[config.mk]
export PLATFORM = asap7
export DESIGN_NAME = exception_ctrl_flat
export DESIGN_NICKNAME = d
export VERILOG_FILES = /design/src/rtl/exception_ctrl_if.sv /design/src/rtl/exception_ctrl.sv /design/src/flat_wrapper.sv
export SDC_FILE = /design/constraint.sdc
export NUM_CORES = 1
export LEC_CHECK = 0
export BUFFER_PORTS_ARGS = -buffer_cell BUFx2_ASAP7_75t_R
export CORE_ASPECT_RATIO = 1.5
export CORE_UTILIZATION = 40
export CORNER = TC
export CTS_CLUSTER_SIZE = 14
export DETAILED_ROUTE_END_ITERATION = 8
export HOLD_SLACK_MARGIN = 15.0
export PLACE_DENSITY = 0.72
export SLEW_MARGIN = 20
export SYNTH_ARGS = -nofsm -noshare
export SYNTH_HDL_FRONTEND = slang
export SYNTH_SLANG_ARGS = --single-unit
[constraint.sdc]
# times in ps, capacitances in fF
create_clock -name clk -period 220 [get_ports clk]
set_input_delay 22 -clock clk [delete_from_list [all_inputs] [get_ports clk]]
set_output_delay 22 -clock clk [all_outputs]
set_load 1 [all_outputs]
[src/rtl/exception_ctrl_if.sv]
// rtl/exception_ctrl_if.sv - decoder/fetch-side signal bundle for exception_ctrl
// master: decoder/fetch side (drives Exc, ERet, EStatus, PC, SysRegSel)
// slave : exception_ctrl (drives ExcAck, PCRedirect, PCTarget, Stall, SysRegData, InHandler)
interface exception_ctrl_if;
    logic        Exc;
    logic        ERet;
    logic [3:0]  EStatus;
    logic [63:0] PC;
    logic [1:0]  SysRegSel;
    logic        ExcAck;
    logic        PCRedirect;
    logic [63:0] PCTarget;
    logic        Stall;
    logic [63:0] SysRegData;
    logic        InHandler;

    modport master (
        output Exc, ERet, EStatus, PC, SysRegSel,
        input  ExcAck, PCRedirect, PCTarget, Stall, SysRegData, InHandler
    );

    modport slave (
        input  Exc, ERet, EStatus, PC, SysRegSel,
        output ExcAck, PCRedirect, PCTarget, Stall, SysRegData, InHandler
    );
endinterface

[src/rtl/exception_ctrl.sv]
// rtl/exception_ctrl.sv - single-level exception/IRQ controller with ELR/ESR/IRQCNT/ERR system registers
// Ports:
//   clk   : rising-edge clock
//   reset : synchronous, active-low reset
//   bus   : exception_ctrl_if.slave (exception request/return in, redirect/stall/MRS data out)
module exception_ctrl #(
    parameter logic [63:0] EXC_VECTOR = 64'h00000000000000D8,
    parameter int          CNT_W      = 8
) (
    input  logic             clk,
    input  logic             reset,
    exception_ctrl_if.slave  bus
);
    typedef enum logic [1:0] {
        IDLE    = 2'd0,
        HANDLER = 2'd1,
        HALT    = 2'd2
    } state_t;

    state_t             r_state;
    logic [63:0]        r_elr;
    logic [3:0]         r_esr;
    logic [CNT_W-1:0]   r_irqcnt;
    logic [1:0]         r_err;

    logic               w_is_irq;
    logic               w_take;     // exception accepted from IDLE
    logic               w_ret;      // ERET honoured in HANDLER
    logic               w_dfault;   // synchronous fault while already in HANDLER

    // Only the exact code 0001 is an IRQ; 0000 falls into the fault path.
    assign w_is_irq = (bus.EStatus == 4'b0001);

    // ERET has priority over anything else arriving in HANDLER, so a pending
    // IRQ gets a fresh look from IDLE on the following cycle.
    assign w_take   = reset && (r_state == IDLE) && bus.Exc;
    assign w_ret    = reset && (r_state == HANDLER) && bus.ERet;
    assign w_dfault = reset && (r_state == HANDLER) && !bus.ERet && bus.Exc && !w_is_irq;

    always_comb begin
        bus.ExcAck     = w_take || w_dfault;
        bus.PCRedirect = w_take || w_ret;
        bus.PCTarget   = 64'd0;
        if (w_take) begin
            bus.PCTarget = EXC_VECTOR;
        end else if (w_ret) begin
            bus.PCTarget = r_elr;
        end
        bus.Stall      = reset && (r_state == HALT);
        bus.InHandler  = (r_state == HANDLER);
    end

    always_comb begin
        bus.SysRegData = 64'd0;
        case (bus.SysRegSel)
            2'b00:   bus.SysRegData = r_elr;
            2'b01:   bus.SysRegData = {60'd0, r_esr};
            2'b10:   bus.SysRegData = {{(64-CNT_W){1'b0}}, r_irqcnt};
            default: bus.SysRegData = {62'd0, r_err};
        endcase
    end

    always_ff @(posedge clk) begin
        if (!reset) begin
            r_state  <= IDLE;
            r_elr    <= 64'd0;
            r_esr    <= 4'd0;
            r_irqcnt <= '0;
            r_err    <= 2'b00;
        end else begin
            case (r_state)
                IDLE: begin
                    if (bus.Exc) begin
                        r_elr   <= bus.PC;
                        r_esr   <= bus.EStatus;
                        r_state <= HANDLER;
                        if (w_is_irq && (r_irqcnt != {CNT_W{1'b1}})) begin
                            r_irqcnt <= r_irqcnt + 1'b1;
                        end
                    end else if (bus.ERet) begin
                        r_err[1] <= 1'b1;   // spurious ERET, sticky
                    end
                end
                HANDLER: begin
                    if (bus.ERet) begin
                        r_state <= IDLE;
                    end else if (bus.Exc && !w_is_irq) begin
                        // ELR/ESR keep the first fault for post-mortem
                        r_err[0] <= 1'b1;
                        r_state  <= HALT;
                    end
                end
                HALT: begin
                    r_state <= HALT;
                end
                default: begin
                    r_state <= IDLE;
                end
            endcase
        end
    end
endmodule

[src/flat_wrapper.sv]
// flat-port wrapper written by rule: the top's interface ports become plain ports
module exception_ctrl_flat 
#(
    parameter logic [63:0] EXC_VECTOR = 64'h00000000000000D8,
    parameter int          CNT_W      = 8
)
  (clk, reset, bus_Exc, bus_ERet, bus_EStatus, bus_PC, bus_SysRegSel, bus_ExcAck, bus_PCRedirect, bus_PCTarget, bus_Stall, bus_SysRegData, bus_InHandler);
  exception_ctrl_if bus_i ();
  input  logic clk;
  input  logic reset;
  input wire logic [$bits(bus_i.Exc)-1:0] bus_Exc;
  input wire logic [$bits(bus_i.ERet)-1:0] bus_ERet;
  input wire logic [$bits(bus_i.EStatus)-1:0] bus_EStatus;
  input wire logic [$bits(bus_i.PC)-1:0] bus_PC;
  input wire logic [$bits(bus_i.SysRegSel)-1:0] bus_SysRegSel;
  output wire logic [$bits(bus_i.ExcAck)-1:0] bus_ExcAck;
  output wire logic [$bits(bus_i.PCRedirect)-1:0] bus_PCRedirect;
  output wire logic [$bits(bus_i.PCTarget)-1:0] bus_PCTarget;
  output wire logic [$bits(bus_i.Stall)-1:0] bus_Stall;
  output wire logic [$bits(bus_i.SysRegData)-1:0] bus_SysRegData;
  output wire logic [$bits(bus_i.InHandler)-1:0] bus_InHandler;
  assign bus_i.Exc = bus_Exc;
  assign bus_i.ERet = bus_ERet;
  assign bus_i.EStatus = bus_EStatus;
  assign bus_i.PC = bus_PC;
  assign bus_i.SysRegSel = bus_SysRegSel;
  assign bus_ExcAck = bus_i.ExcAck;
  assign bus_PCRedirect = bus_i.PCRedirect;
  assign bus_PCTarget = bus_i.PCTarget;
  assign bus_Stall = bus_i.Stall;
  assign bus_SysRegData = bus_i.SysRegData;
  assign bus_InHandler = bus_i.InHandler;
  exception_ctrl #(.EXC_VECTOR(EXC_VECTOR), .CNT_W(CNT_W)) u_core (.clk(clk), .reset(reset), .bus(bus_i));
endmodule
# Yosys cells after proc, flatten, opt, wreduce, memory -nomap -nowiden
# Index checks and enable logic that the tools add are counted.
[classes] n_addsub=1 eq_ne=8 muxes=7 n_bitwise=2 reduce_logical=21
[op_table] operator="$pmux 64 s3" n=1
[op_table] operator="$mux 64" n=2
[op_table] operator="$logic_and 1x1->1" n=10
[op_table] operator="$reduce_and 3->1" n=3
[op_table] operator="$add 8x1->8 const B" n=1
[op_table] operator="$ne 8x8->1 const B" n=1
[op_table] operator="$mux 2" n=3
[op_table] operator="$pmux 2 s3" n=1
[op_table] operator="$eq 2x1->1 const B" n=2
[op_table] operator="$eq 2x2->1 const B" n=2
[op_table] operator="$eq 4x1->1 const B" n=1
[op_table] operator="$logic_not 2->1" n=2
[op_table] operator="$reduce_and 2->1" n=2
[op_table] operator="$ne 3x2->1 const B" n=1
[op_table] operator="$logic_not 1->1" n=2
[op_table] operator="$logic_or 1x1->1" n=2
[op_table] operator="$ne 2x2->1 const B" n=1
[op_table] operator="$not 1->1" n=2
[word_totals] regBits=80 input_bits=74 out_inout_bits=132 word_cells=45

# Depth between registers and ports, before layout
# Gate-level depths: netlist of run 1.
[logic_depth] depth_word=6 ltp_mapped=6 mapped_depth_nobuf=4

# Least setup slack after synthesis of run 1
# No wires, ideal clock.
[synth_timing] path_kind="reg-to-reg" from="reg u_core.r_state[1]" to="reg u_core.r_irqcnt[1]" setup_ps=19.7 t_arrival_ps=222.5 required_ps=200.3 setup_slack_ps=-22.2 path_stages_with_launch=5 path_buffers=0 period_less_slack_ps=242.2 cell_sequence="DFFHQNx1 > AND3x1 > AND4x2 > AND5x1 > AO21x1"
[synth_via] elab_chain_cells=2
[synth_rtl] element="start, declared" line="exception_ctrl.sv:20" rtl="state_t r_state;"
[synth_rtl] element="start signal, assigned" line="exception_ctrl.sv:65" rtl="r_state <= IDLE;"
[synth_rtl] element="start signal, assigned" line="exception_ctrl.sv:76" rtl="r_state <= HANDLER;"
[synth_rtl] element="start signal, assigned" line="exception_ctrl.sv:86" rtl="r_state <= IDLE;"
[synth_rtl] element="$logic_not 2->1" line="exception_ctrl.sv:71" rtl="case (r_state)"
[synth_rtl] element="$reduce_and 3->1 (no line)"
[synth_rtl] element="end signal, assigned" line="exception_ctrl.sv:78" rtl="r_irqcnt <= r_irqcnt + 1'b1;"
[synth_rtl] element="end, declared" line="exception_ctrl.sv:23" rtl="logic [CNT_W-1:0] r_irqcnt;"
# Every way passes these cells.
# A chain may end at the register's enable or synchronous reset.

# Worst setup path after layout of run 1
[layout_timing] from="reg u_core.r_state[0]" to="out bus_PCTarget[37]"
[layout_via] elab_chain_cells=5 elab_cells_between_ends=8 cone_classes="eq/ne (1); mux (2); reduce/logical (5)"
[layout_rtl] element="$eq 2x1->1" line="exception_ctrl.sv:37" rtl="assign w_ret = reset && (r_state == HANDLER) && bus.ERet;"
[layout_rtl] element="$logic_and 1x1->1 (2 in a row)" line="exception_ctrl.sv:37"
[layout_rtl] element="$mux 64" line="exception_ctrl.sv:46" rtl="end else if (w_ret) begin"
[layout_rtl] element="$mux 64 (*)" line="exception_ctrl.sv:44" rtl="if (w_take) begin"
[layout_rtl] element="end, declared" line="flat_wrapper.sv:18" rtl="output wire logic [$bits(bus_i.PCTarget)-1:0] bus_PCTarget;"
# Mark *: on every way between the ends. The rest lies on a longest branch, timed or not.

==> metrics.txt, run 1 <==
Worst EP required=198 ps; die height=17.04 um; Fmax=3.238 GHz; synthesized flop and latch total=80; crit path cell chain=OR4x1 > BUFx6f > BUFx12f > NOR2x1 > BUFx3; multi-input logic area=34.12 sq um; 1st-pass router iterations=4; Remaining DRCs=0; area share of the largest cell type after synthesis=0.3866; antenna viol nets, final=0; asr flop ratio synth=0; cell leakage power=103.4 nW; M2 wire length=615 um; CTS buffer count=9; Worst-path clk slew=24 ps; layout cell share with drive strength beyond 1=0.6416; CTS tree=built; status=finished, violations left; Post-layout nets=946; Synth cell types=26; cell taking the most area after synthesis=DFFHQNx1; vias per cell=6.131; Ant. Diodes=0; vias in the first global route=5,896; dpl ws=-18.09 ps; max_slew headroom=0.7308; Adder-Cell Fraction of Synth Area=0; Max-cap violations=0; Final Hold Viols=0; remaining global-route overflow=0; Synth Net Count=549; count leader, synth=NOR2x1; core outline area=148.4 sq um; failing checks=setup timing; flip-flop and latch area=23.36 sq um; main combinational cell family by area after synthesis=simple AND/OR/NAND/NOR gates; final wirelength=1909 um; max-slew violation count=0; Num Clock Sinks=80; post-synthesis compound-gate area fraction=0.1984; WL/cell=1.936 um; Main synth FF type=DFFHQNx1; syn_area_per_cell=0.1270 sq um; YS warnings=1; Iter 0 DRT Violations=171; worst IR drop on VDD=6.521 mV; synthesis-to-finish area growth=67.79%; post-route setup TNS=-8232 ps; endpoints failing setup=148; Max Used Layer=M5; CP startpoint kind=register; Synth top cells by count=NOR2x1 (126), DFFHQNx1 (80), OA211x2 (76); Clock Path Buffers=2; fill count=691; area fraction in and, or, nand and nor cells after synthesis=0.3467; first-pass GRT wire length=2784 um; number of top-level pins=206; fin crit share=1.404; htree depth=3; M4 WL=150 um; CP arrival=287 ps; die area=205.0 sq um; vias=6,045; RePlAce Congestion=0.5517; M3 routed WL=1033 um; WS Path Type=register to output port; post-synthesis xor/xnor area fraction=0; CP max stage delay=71 ps; Worst-Margin Slew=86.16 ps; FP Rows=55; largest net degree at the start of global routing=81; root buf cell=BUFx4; WHS=19.72 ps; Final Worst Setup Slack=-88.79 ps; Worst-Skew Late Latency=63 ps; aggregate global-route resource usage=0.1051; RSZ-0062 raised after global routing=true; Period minus WS final=308.8 ps; synth top area cells=DFFHQNx1 (39%), NOR2x1 (18%), OA211x2 (15%); post-DP HPWL=1237 um; Area after DPL=79.96 sq um; Synth Instances=475; end-of-flow core utilization=0.6826; Power Dens Cells=11,640 nW/um^2; DIE WIDTH=12.03 um; sequential-to-total area share from yosys stat=0.3866; post-route cell area=101.3 sq um; CP Capture Type=output port; worst min-delay path class=input port to register; clock skew=4.059 ps; Post-Syn Area=60.35 sq um; Buffers on Ports=205; Initial Utilization=0.4068; crit path max fanout=8; Crit-path slowest cell=DFFHQNx2
state kept, by name, summed over array words and instances, names as in the netlist:
signal / cells
u_core.r_elr: 64
u_core.r_irqcnt: 8
u_core.r_esr: 4
u_core.r_err: 2
u_core.r_state: 2
power breakdown:
part | internal (mW) | switching [mW] | total [mW]
registers | 0.473 | 0.0454 | 0.518
clock network | 0.192 | 0.154 | 0.346
logic | 0.188 | 0.126 | 0.315
metrics by stage:
step	total power, mW	instances
floorplan	0.6703	475
global placement	0.7385	789
detailed placement	0.7414	789
CTS	1.151	970
global route	1.209	986
finish	1.179	986
area by class of cell:
type	instances	share of cell area
clock buffers	13	0.02045
flip-flops and latches	80	0.2307
well taps	110	0.03168
clock inverters	2	0.001728
inverters	17	0.007487
repair buffers	428	0.3711
multi-input cells	336	0.3369
cell families (layout without fill, tap and decap cells):
group                  Yosys count  in the layout
AND/OR/NAND/NOR                234            234
AO/OA/AOI/OAI                  102            102
flip-flops                      80             80
buffers and inverters           59            460
critical path, delay by kind of cell (launching register included):
kind,cells,cell delay (ps)
buf+inv,3,77
flops,1,71
simple gates,2,68
routing by layer:
layer / GRT usage / vias to the layer above
M7: 0 / -
M4: 0.02781 / 137
M5: 0.04085 / 0
M6: 0 / 0
M2: 0.2010 / 3114
M1: - / 2383
M3: 0.2386 / 411
worst paths after layout:
kind,from,to,slack (ps),cells past startpoint
worst max-delay path,u_core.r_state[0]$_SDFFE_PN0P_,bus_PCTarget[37],-89,5
worst min-delay path,bus_ERet,u_core.r_state[1]$_SDFFE_PN0P_,20,5
worst max register to register,u_core.r_state[1]$_SDFFE_PN0P_,u_core.r_irqcnt[4]$_SDFFE_PN0P_,-53,7
worst min register to register,u_core.r_irqcnt[7]$_SDFFE_PN0P_,u_core.r_irqcnt[7]$_SDFFE_PN0P_,72,2
placed cells by master, fill, tap and decap left out, types with 4 or more instances in the layout:
cell	Yosys	layout
INVx1	17	16
OA21x2	4	4
OAI21x1	5	5
BUFx6f	1	26
OR4x1	7	7
BUFx2	34	294
NOR2x1	126	117
BUFx3	2	90
AO21x1	9	9
OA211x2	76	76
DFFHQNx1	80	78
BUFx4	0	9
OR3x1	5	5
BUFx12f	0	16
NOR2x2	0	9
OR2x2	7	7
NAND2x2	0	10
NAND2x1	75	65
timing repair:
action | CTS | global route
endpoints found under the setup margin | 143 | 152
resized for setup | 69 | 64
hold endpoints to repair | 71 | 0
setup buffers | 22 | 13
gates cloned | 6 | 6
hold buffers | 139 | 0
pin swaps | 15 | 10
(Power assumes the default switching activity.)
==> inputs of run 2 (changes only) <==
- RECOVER_POWER: default -> 100
==> run 2 against run 1 <==
  * Largest cell class unchanged
  * Routed wire length is essentially flat
  * Utilization barely moved
  * The run still ends with setup timing unresolved
  * Clock-buffer cell count stayed put
  * Setup slack worse by 0.45 ps
  * Sequential share of layout area hardly changed
  * Highest routed layer unchanged
  * Sequential power is essentially flat
  * Clock skew hardly changed
  * Non-clock buffer count unchanged
  * Register-to-register slack lost 7 ps
  * Final cell count unchanged
  * Global-route usage did not move
  * Clock power about the same
  * Critical endpoint unchanged
==> metrics.txt, run 2 (synthesis results as in run 1) <==
status=finished, violations left; failing checks=setup timing; max-slew violation count=0 (unchanged); post-DP HPWL=1237 um (unchanged); Initial Utilization=0.4068 (unchanged); hold path depth=5 (unchanged); Remaining DRCs=0 (unchanged); Power Dens Cells=11,650 nW/um^2 (about the same); Buffers on Ports=205 (unchanged); most common cell after layout, fill and taps aside=BUFx2; Worst-Margin Slew=86.13 ps (-0.02159 ps); max_slew headroom=0.7308 (about the same); Worst EP required=198 ps (about the same); layout cell share with drive strength beyond 1=0.6416 (unchanged); CP arrival=287 ps (about the same); Top Registers=u_core.r_elr (64), u_core.r_irqcnt (8), u_core.r_esr (4); Area after DPL=79.96 sq um (unchanged); Max-cap violations=0 (unchanged); htree depth=3 (unchanged); Final Worst Setup Slack=-89.24 ps (-0.4493 ps); CTS buffer count=9 (unchanged); 1st-pass router iterations=4 (unchanged); fin crit share=1.406 (+0.002042); root buf cell=BUFx4; RePlAce Congestion=0.5517 (unchanged); RSZ-0062 raised after global routing=true; Fmax=3.234 GHz (-0.15%); core outline area=148.4 sq um (unchanged); Num Clock Sinks=80 (unchanged); cell leakage power=103.1 nW (-0.25%); vias in the first global route=5,896 (unchanged); CP startpoint kind=register; WS Path Type=register to output port; Worst-Skew Late Latency=63 ps (about the same); remaining global-route overflow=0 (unchanged); Clock Path Buffers=2 (unchanged); FP Rows=55 (unchanged); vias per cell=6.164 (+0.55%); Most flops, register=u_core.r_elr; largest net degree at the start of global routing=81 (unchanged); max reg flops=64 (unchanged); CTS tree=built; Final Hold Viols=0 (unchanged); worst min-delay path class=input port to register; Post-layout nets=946 (unchanged); post-route cell area=101.2 sq um (about the same); Iter 0 DRT Violations=170 (-0.58%); Period minus WS final=309.2 ps (+0.4493 ps); WL/cell=1.937 um (about the same); clock skew=4.042 ps (-0.01725 ps); first-pass GRT wire length=2784 um (unchanged); number of top-level pins=206 (unchanged); most frequent cells in the layout=BUFx2 (295), NOR2x1 (117), BUFx3 (90); synthesis-to-finish area growth=67.67% (about the same); r2r worst-path depth=7 (unchanged); die height=17.04 um (unchanged); aggregate global-route resource usage=0.1051 (unchanged); endpoints failing setup=148 (unchanged); CP Capture Type=output port; vias=6,078 (+0.55%); DIE WIDTH=12.03 um (unchanged); final wirelength=1910 um (about the same); total power=1.179 mW (about the same); worst IR drop on VDD=6.532 mV (+0.17%); Ant. Diodes=0 (unchanged); crit path max fanout=8 (unchanged); antenna viol nets, final=0 (unchanged); Worst-path clk slew=25 ps (about the same); die area=205.0 sq um (unchanged)
## run 2: cell types whose count changed in the layout (fill, tap and decap cells not counted)
cell,before,now
BUFx6f,26,25
BUFx2,294,295
## run 2: where the power goes
group / internal, mW / switching, mW
combinational: 0.188 / 0.127
sequential: 0.473 / 0.0454
clock: 0.192 / 0.155
## run 2: timing repair
item	4_1_cts	5_1_grt
hold endpoints to repair	71	0
setup buffers	22	13
gates cloned	6	6
endpoints found under the setup margin	143	152
pin swaps	15	10
hold buffers	139	0
gates resized for setup	69	64
## run 2: cell type report
cell class,count,area (sq um)
clock inverters,2,0.1750
fillers,693,47.17
repair buffers,428,37.50
well taps,110,3.208
flip-flops and latches,80,23.36
clock buffers,13,2.070
multi-input cells,336,34.12
inverters,17,0.7582
## run 2: path summary, 6_finish.rpt
| path | from | to | slack (ps) |
|---|---|---|---|
| worst min-delay path | bus_ERet | u_core.r_state[1]$_SDFFE_PN0P_ | 20 |
| worst max register to register | u_core.r_state[1]$_SDFFE_PN0P_ | u_core.r_irqcnt[4]$_SDFFE_PN0P_ | -60 |
| worst max-delay path | u_core.r_state[0]$_SDFFE_PN0P_ | bus_PCTarget[37] | -89 |
| worst min register to register | u_core.r_irqcnt[7]$_SDFFE_PN0P_ | u_core.r_irqcnt[7]$_SDFFE_PN0P_ | 72 |
## run 2: critical path, cell delays in order, from the launching register on
cell and delay, ps:
DFFHQNx2 72, OR4x1 54, BUFx6f 30, BUFx12f 27, NOR2x1 14, BUFx3 21
## run 2: routing by layer
metal,vias to the layer above,part of all wire,routed length [um],GRT usage
M3,410,0.54,1034,0.2386
M4,139,0.081,154,0.02781
M1,2383,-,-,-
M2,3146,0.32,611,0.2010
M5,0,0.057,109,0.04085
M6,0,0,0,0
M7,-,0,0,0
## run 2: stage by stage
step	util	setup slack [ps]	std cells	hold slack [ps]	TNS (ps)
finish	0.6821	-89.24	986	19.61	-8665
global route	0.6821	-98.08	986	15.40	-9550
CTS	0.6568	-83.84	970	18.11	-6671
detailed placement	0.5390	-18.09	789	57.35	-1081
global placement	0.5390	-16.01	789	57.31	-883.0
floorplan	-	-6.346	475	34.59	-13.94
==> inputs of run 3 (changes only) <==
- PLACE_DENSITY: 0.72 -> 0.78
==> run 3 against run 2 <==
  * The flow still finishes with violations (setup timing)
  * Design area fell by 1.8%
  * Sequential share of layout area up 0.42 points
  * Setup slack gained 15 ps
  * Maximum frequency grew 5.0%
  * Flip-flop and latch count unchanged
  * Register-to-register slack improved by 27 ps
  * Final cell count fell by 1.4%
  * Power increased by 4.4%
  * Critical path type unchanged
==> metrics.txt, run 3 (synthesis results as in run 1) <==
Post-layout nets=931 (-1.6%); Initial Utilization=0.4068 (unchanged); endpoints failing setup=148 (unchanged); Worst-path clk slew=26 ps (+2 ps); Num Clock Sinks=80 (unchanged); first-pass GRT wire length=2880 um (+3.4%); max-slew violation count=0 (unchanged); Final Worst Setup Slack=-74.59 ps (+14.65 ps); Worst-Skew Late Latency=64 ps (about the same); post-DP HPWL=1224 um (-1.0%); antenna viol nets, final=0 (unchanged); Worst EP required=198 ps (about the same); Power Internal=0.9127 mW (+7.1%); synthesis-to-finish area growth=64.58%; CP max stage delay=63 ps (-9 ps); remaining global-route overflow=0 (unchanged); most numerous cell on the critical path=BUFx12f; Iter 0 DRT Violations=92 (-46%); max reg flops=64 (unchanged); die area=205.0 sq um (unchanged); RSZ-0062 raised after global routing=true; Non-Filler Instances=972 (-1.4%); crit path max fanout=8 (unchanged); cell leakage power=100.1 nW (-2.9%); clock skew=4.138 ps (+0.09593 ps); Comb power frac=0.235 (-0.032); M3 routed WL=999 um (-3.4%); core outline area=148.4 sq um (unchanged); FP Rows=55 (unchanged); vias per cell=6.166 (about the same); largest net degree at the start of global routing=81 (unchanged); crit path cell chain=INVx2 > OR4x2 > BUFx12f > BUFx12f > OAI21x1 > BUFx3; most common cell after layout, fill and taps aside=BUFx2; Sw Share=0.2586 (-0.01847); failing checks=setup timing; Clock Path Buffers=2 (unchanged); Power Dens Cells=12,400 nW/um^2 (+6.4%); total power=1.231 mW (+4.4%); WS Path Type=register to output port; Remaining DRCs=0 (unchanged); fill count=677 (-2.3%); Clock Power Share=0.345 (+0.051); multi-input logic area=34.07 sq um (-0.13%); cell family with most CP delay=buffers and inverters; Worst-Margin Slew=137.4 ps (+51.25 ps); Critical path buffers and inverters=4 (+1); RePlAce Congestion=0.5560 (+0.78%); M4 WL=174 um (+13%); WHS=20.42 ps (+0.8114 ps); CP startpoint kind=register; Area after DPL=78.62 sq um (-1.7%); Final Hold Viols=0 (unchanged); Inst Count DP=779 (-1.3%); aggregate global-route resource usage=0.1084 (+0.003307); layout cell share with drive strength beyond 1=0.6346 (-0.006982); M2 wire length=583 um (-4.6%); root buf cell=BUFx4; htree depth=3 (unchanged); flip-flop and latch area=23.34 sq um (about the same); Max-cap violations=0 (unchanged); die height=17.04 um (unchanged); Most flops, register=u_core.r_elr; Period minus WS final=294.6 ps (-14.65 ps); 1st-pass router iterations=4 (unchanged); CP Capture Type=output port; CP arrival=273 ps (-15 ps); worst IR drop on VDD=5.742 mV (-12%); number of top-level pins=206 (unchanged); post-route cell area=99.32 sq um (-1.8%); DIE WIDTH=12.03 um (unchanged); switching pwr=0.3183 mW (-2.6%); WL/cell=1.888 um (-2.5%); vias in the first global route=5,967 (+1.2%); CTS buffer count=9 (unchanged); Crit-path slowest cell=DFFHQNx2; most frequent cells in the layout=BUFx2 (299), NOR2x1 (110), BUFx3 (85); Buffers on Ports=205 (unchanged); Fmax=3.395 GHz (+5.0%); worst min-delay path class=input port to register; Ant. Diodes=0 (unchanged); vias=5,993 (-1.4%); dpl ws=-17.37 ps (+0.7263 ps); max_slew headroom=0.5707 (-0.1601); Top Registers=u_core.r_elr (64), u_core.r_irqcnt (8), u_core.r_esr (4); final wirelength=1835 um (-3.9%); fin crit share=1.339 (-0.06657); CTS tree=built; power share of the sequential group=0.419 (-0.020); status=finished, violations left
## run 3: changes by cell type in the layout (fill, tap and decap cells not counted), sizes merged
| cell | delta |
|---|---|
| INV | -2 |
| BUF | -12 |
## run 3: what timing repair did
action / CTS / global route
cloned: 9 / 0
setup buffers: 21 / 11
endpoints found under the setup margin: 138 / 153
resized for setup: 109 / 11
endpoints found under the hold margin: 71 / 0
hold buffers: 140 / 0
pin swaps: 9 / 6
## run 3: power groups by stage
stage	Clock [mW]	Combinational (mW)	Sequential [mW]
6_report	0.425	0.290	0.516
5_1_grt	0.439	0.302	0.519
4_1_cts	0.429	0.282	0.516
3_5_place_dp	0	0.203	0.533
3_3_place_gp	0	0.200	0.533
2_1_floorplan	0	0.143	0.527
## run 3: layer usage
| metal | part of all wire | vias up | GRT usage |
|---|---|---|---|
| M1 | - | 2354 | - |
| M2 | 0.32 | 3115 | 0.2041 |
| M3 | 0.54 | 410 | 0.2498 |
| M4 | 0.095 | 114 | 0.03606 |
| M5 | 0.042 | 0 | 0.03300 |
| M6 | 0 | 0 | 0 |
| M7 | 0 | - | 0 |
## run 3: per-stage QoR
step / utilization / TNS, ps
after floorplan: - / -13.94
after detailed placement: 0.5299 / -910.2
after CTS: 0.6614 / -6358
after global routing: 0.6695 / -7248
final: 0.6695 / -6298
after global placement: 0.5299 / -724.2
## run 3: area by class of cell
type,instances,area share
Timing Repair Buffer,413,0.3525
Multi-Input combinational cell,336,0.3431
Sequential cell,80,0.2350
Tap cell,110,0.03230
Inverter,17,0.007634
Clock buffer,16,0.02951
## run 3: worst min-delay path, cell delays in order
cell and delay (ps):
BUFx2 15, BUFx2 17, BUFx2 17, OA211x2 30
## run 3: path summary, 6_finish.rpt
path | from | endpoint | slack, ps | cells past startpoint
worst max-delay path | u_core.r_state[1]$_SDFFE_PN0P_ | bus_PCTarget[6] | -75 | 6
worst min-delay path | bus_PC[13] | u_core.r_elr[13]$_SDFFE_PN0P_ | 20 | 4
worst max register to register | u_core.r_state[1]$_SDFFE_PN0P_ | u_core.r_irqcnt[6]$_SDFFE_PN0P_ | -33 | 7
worst min register to register | u_core.r_irqcnt[7]$_SDFFE_PN0P_ | u_core.r_irqcnt[7]$_SDFFE_PN0P_ | 71 | 2
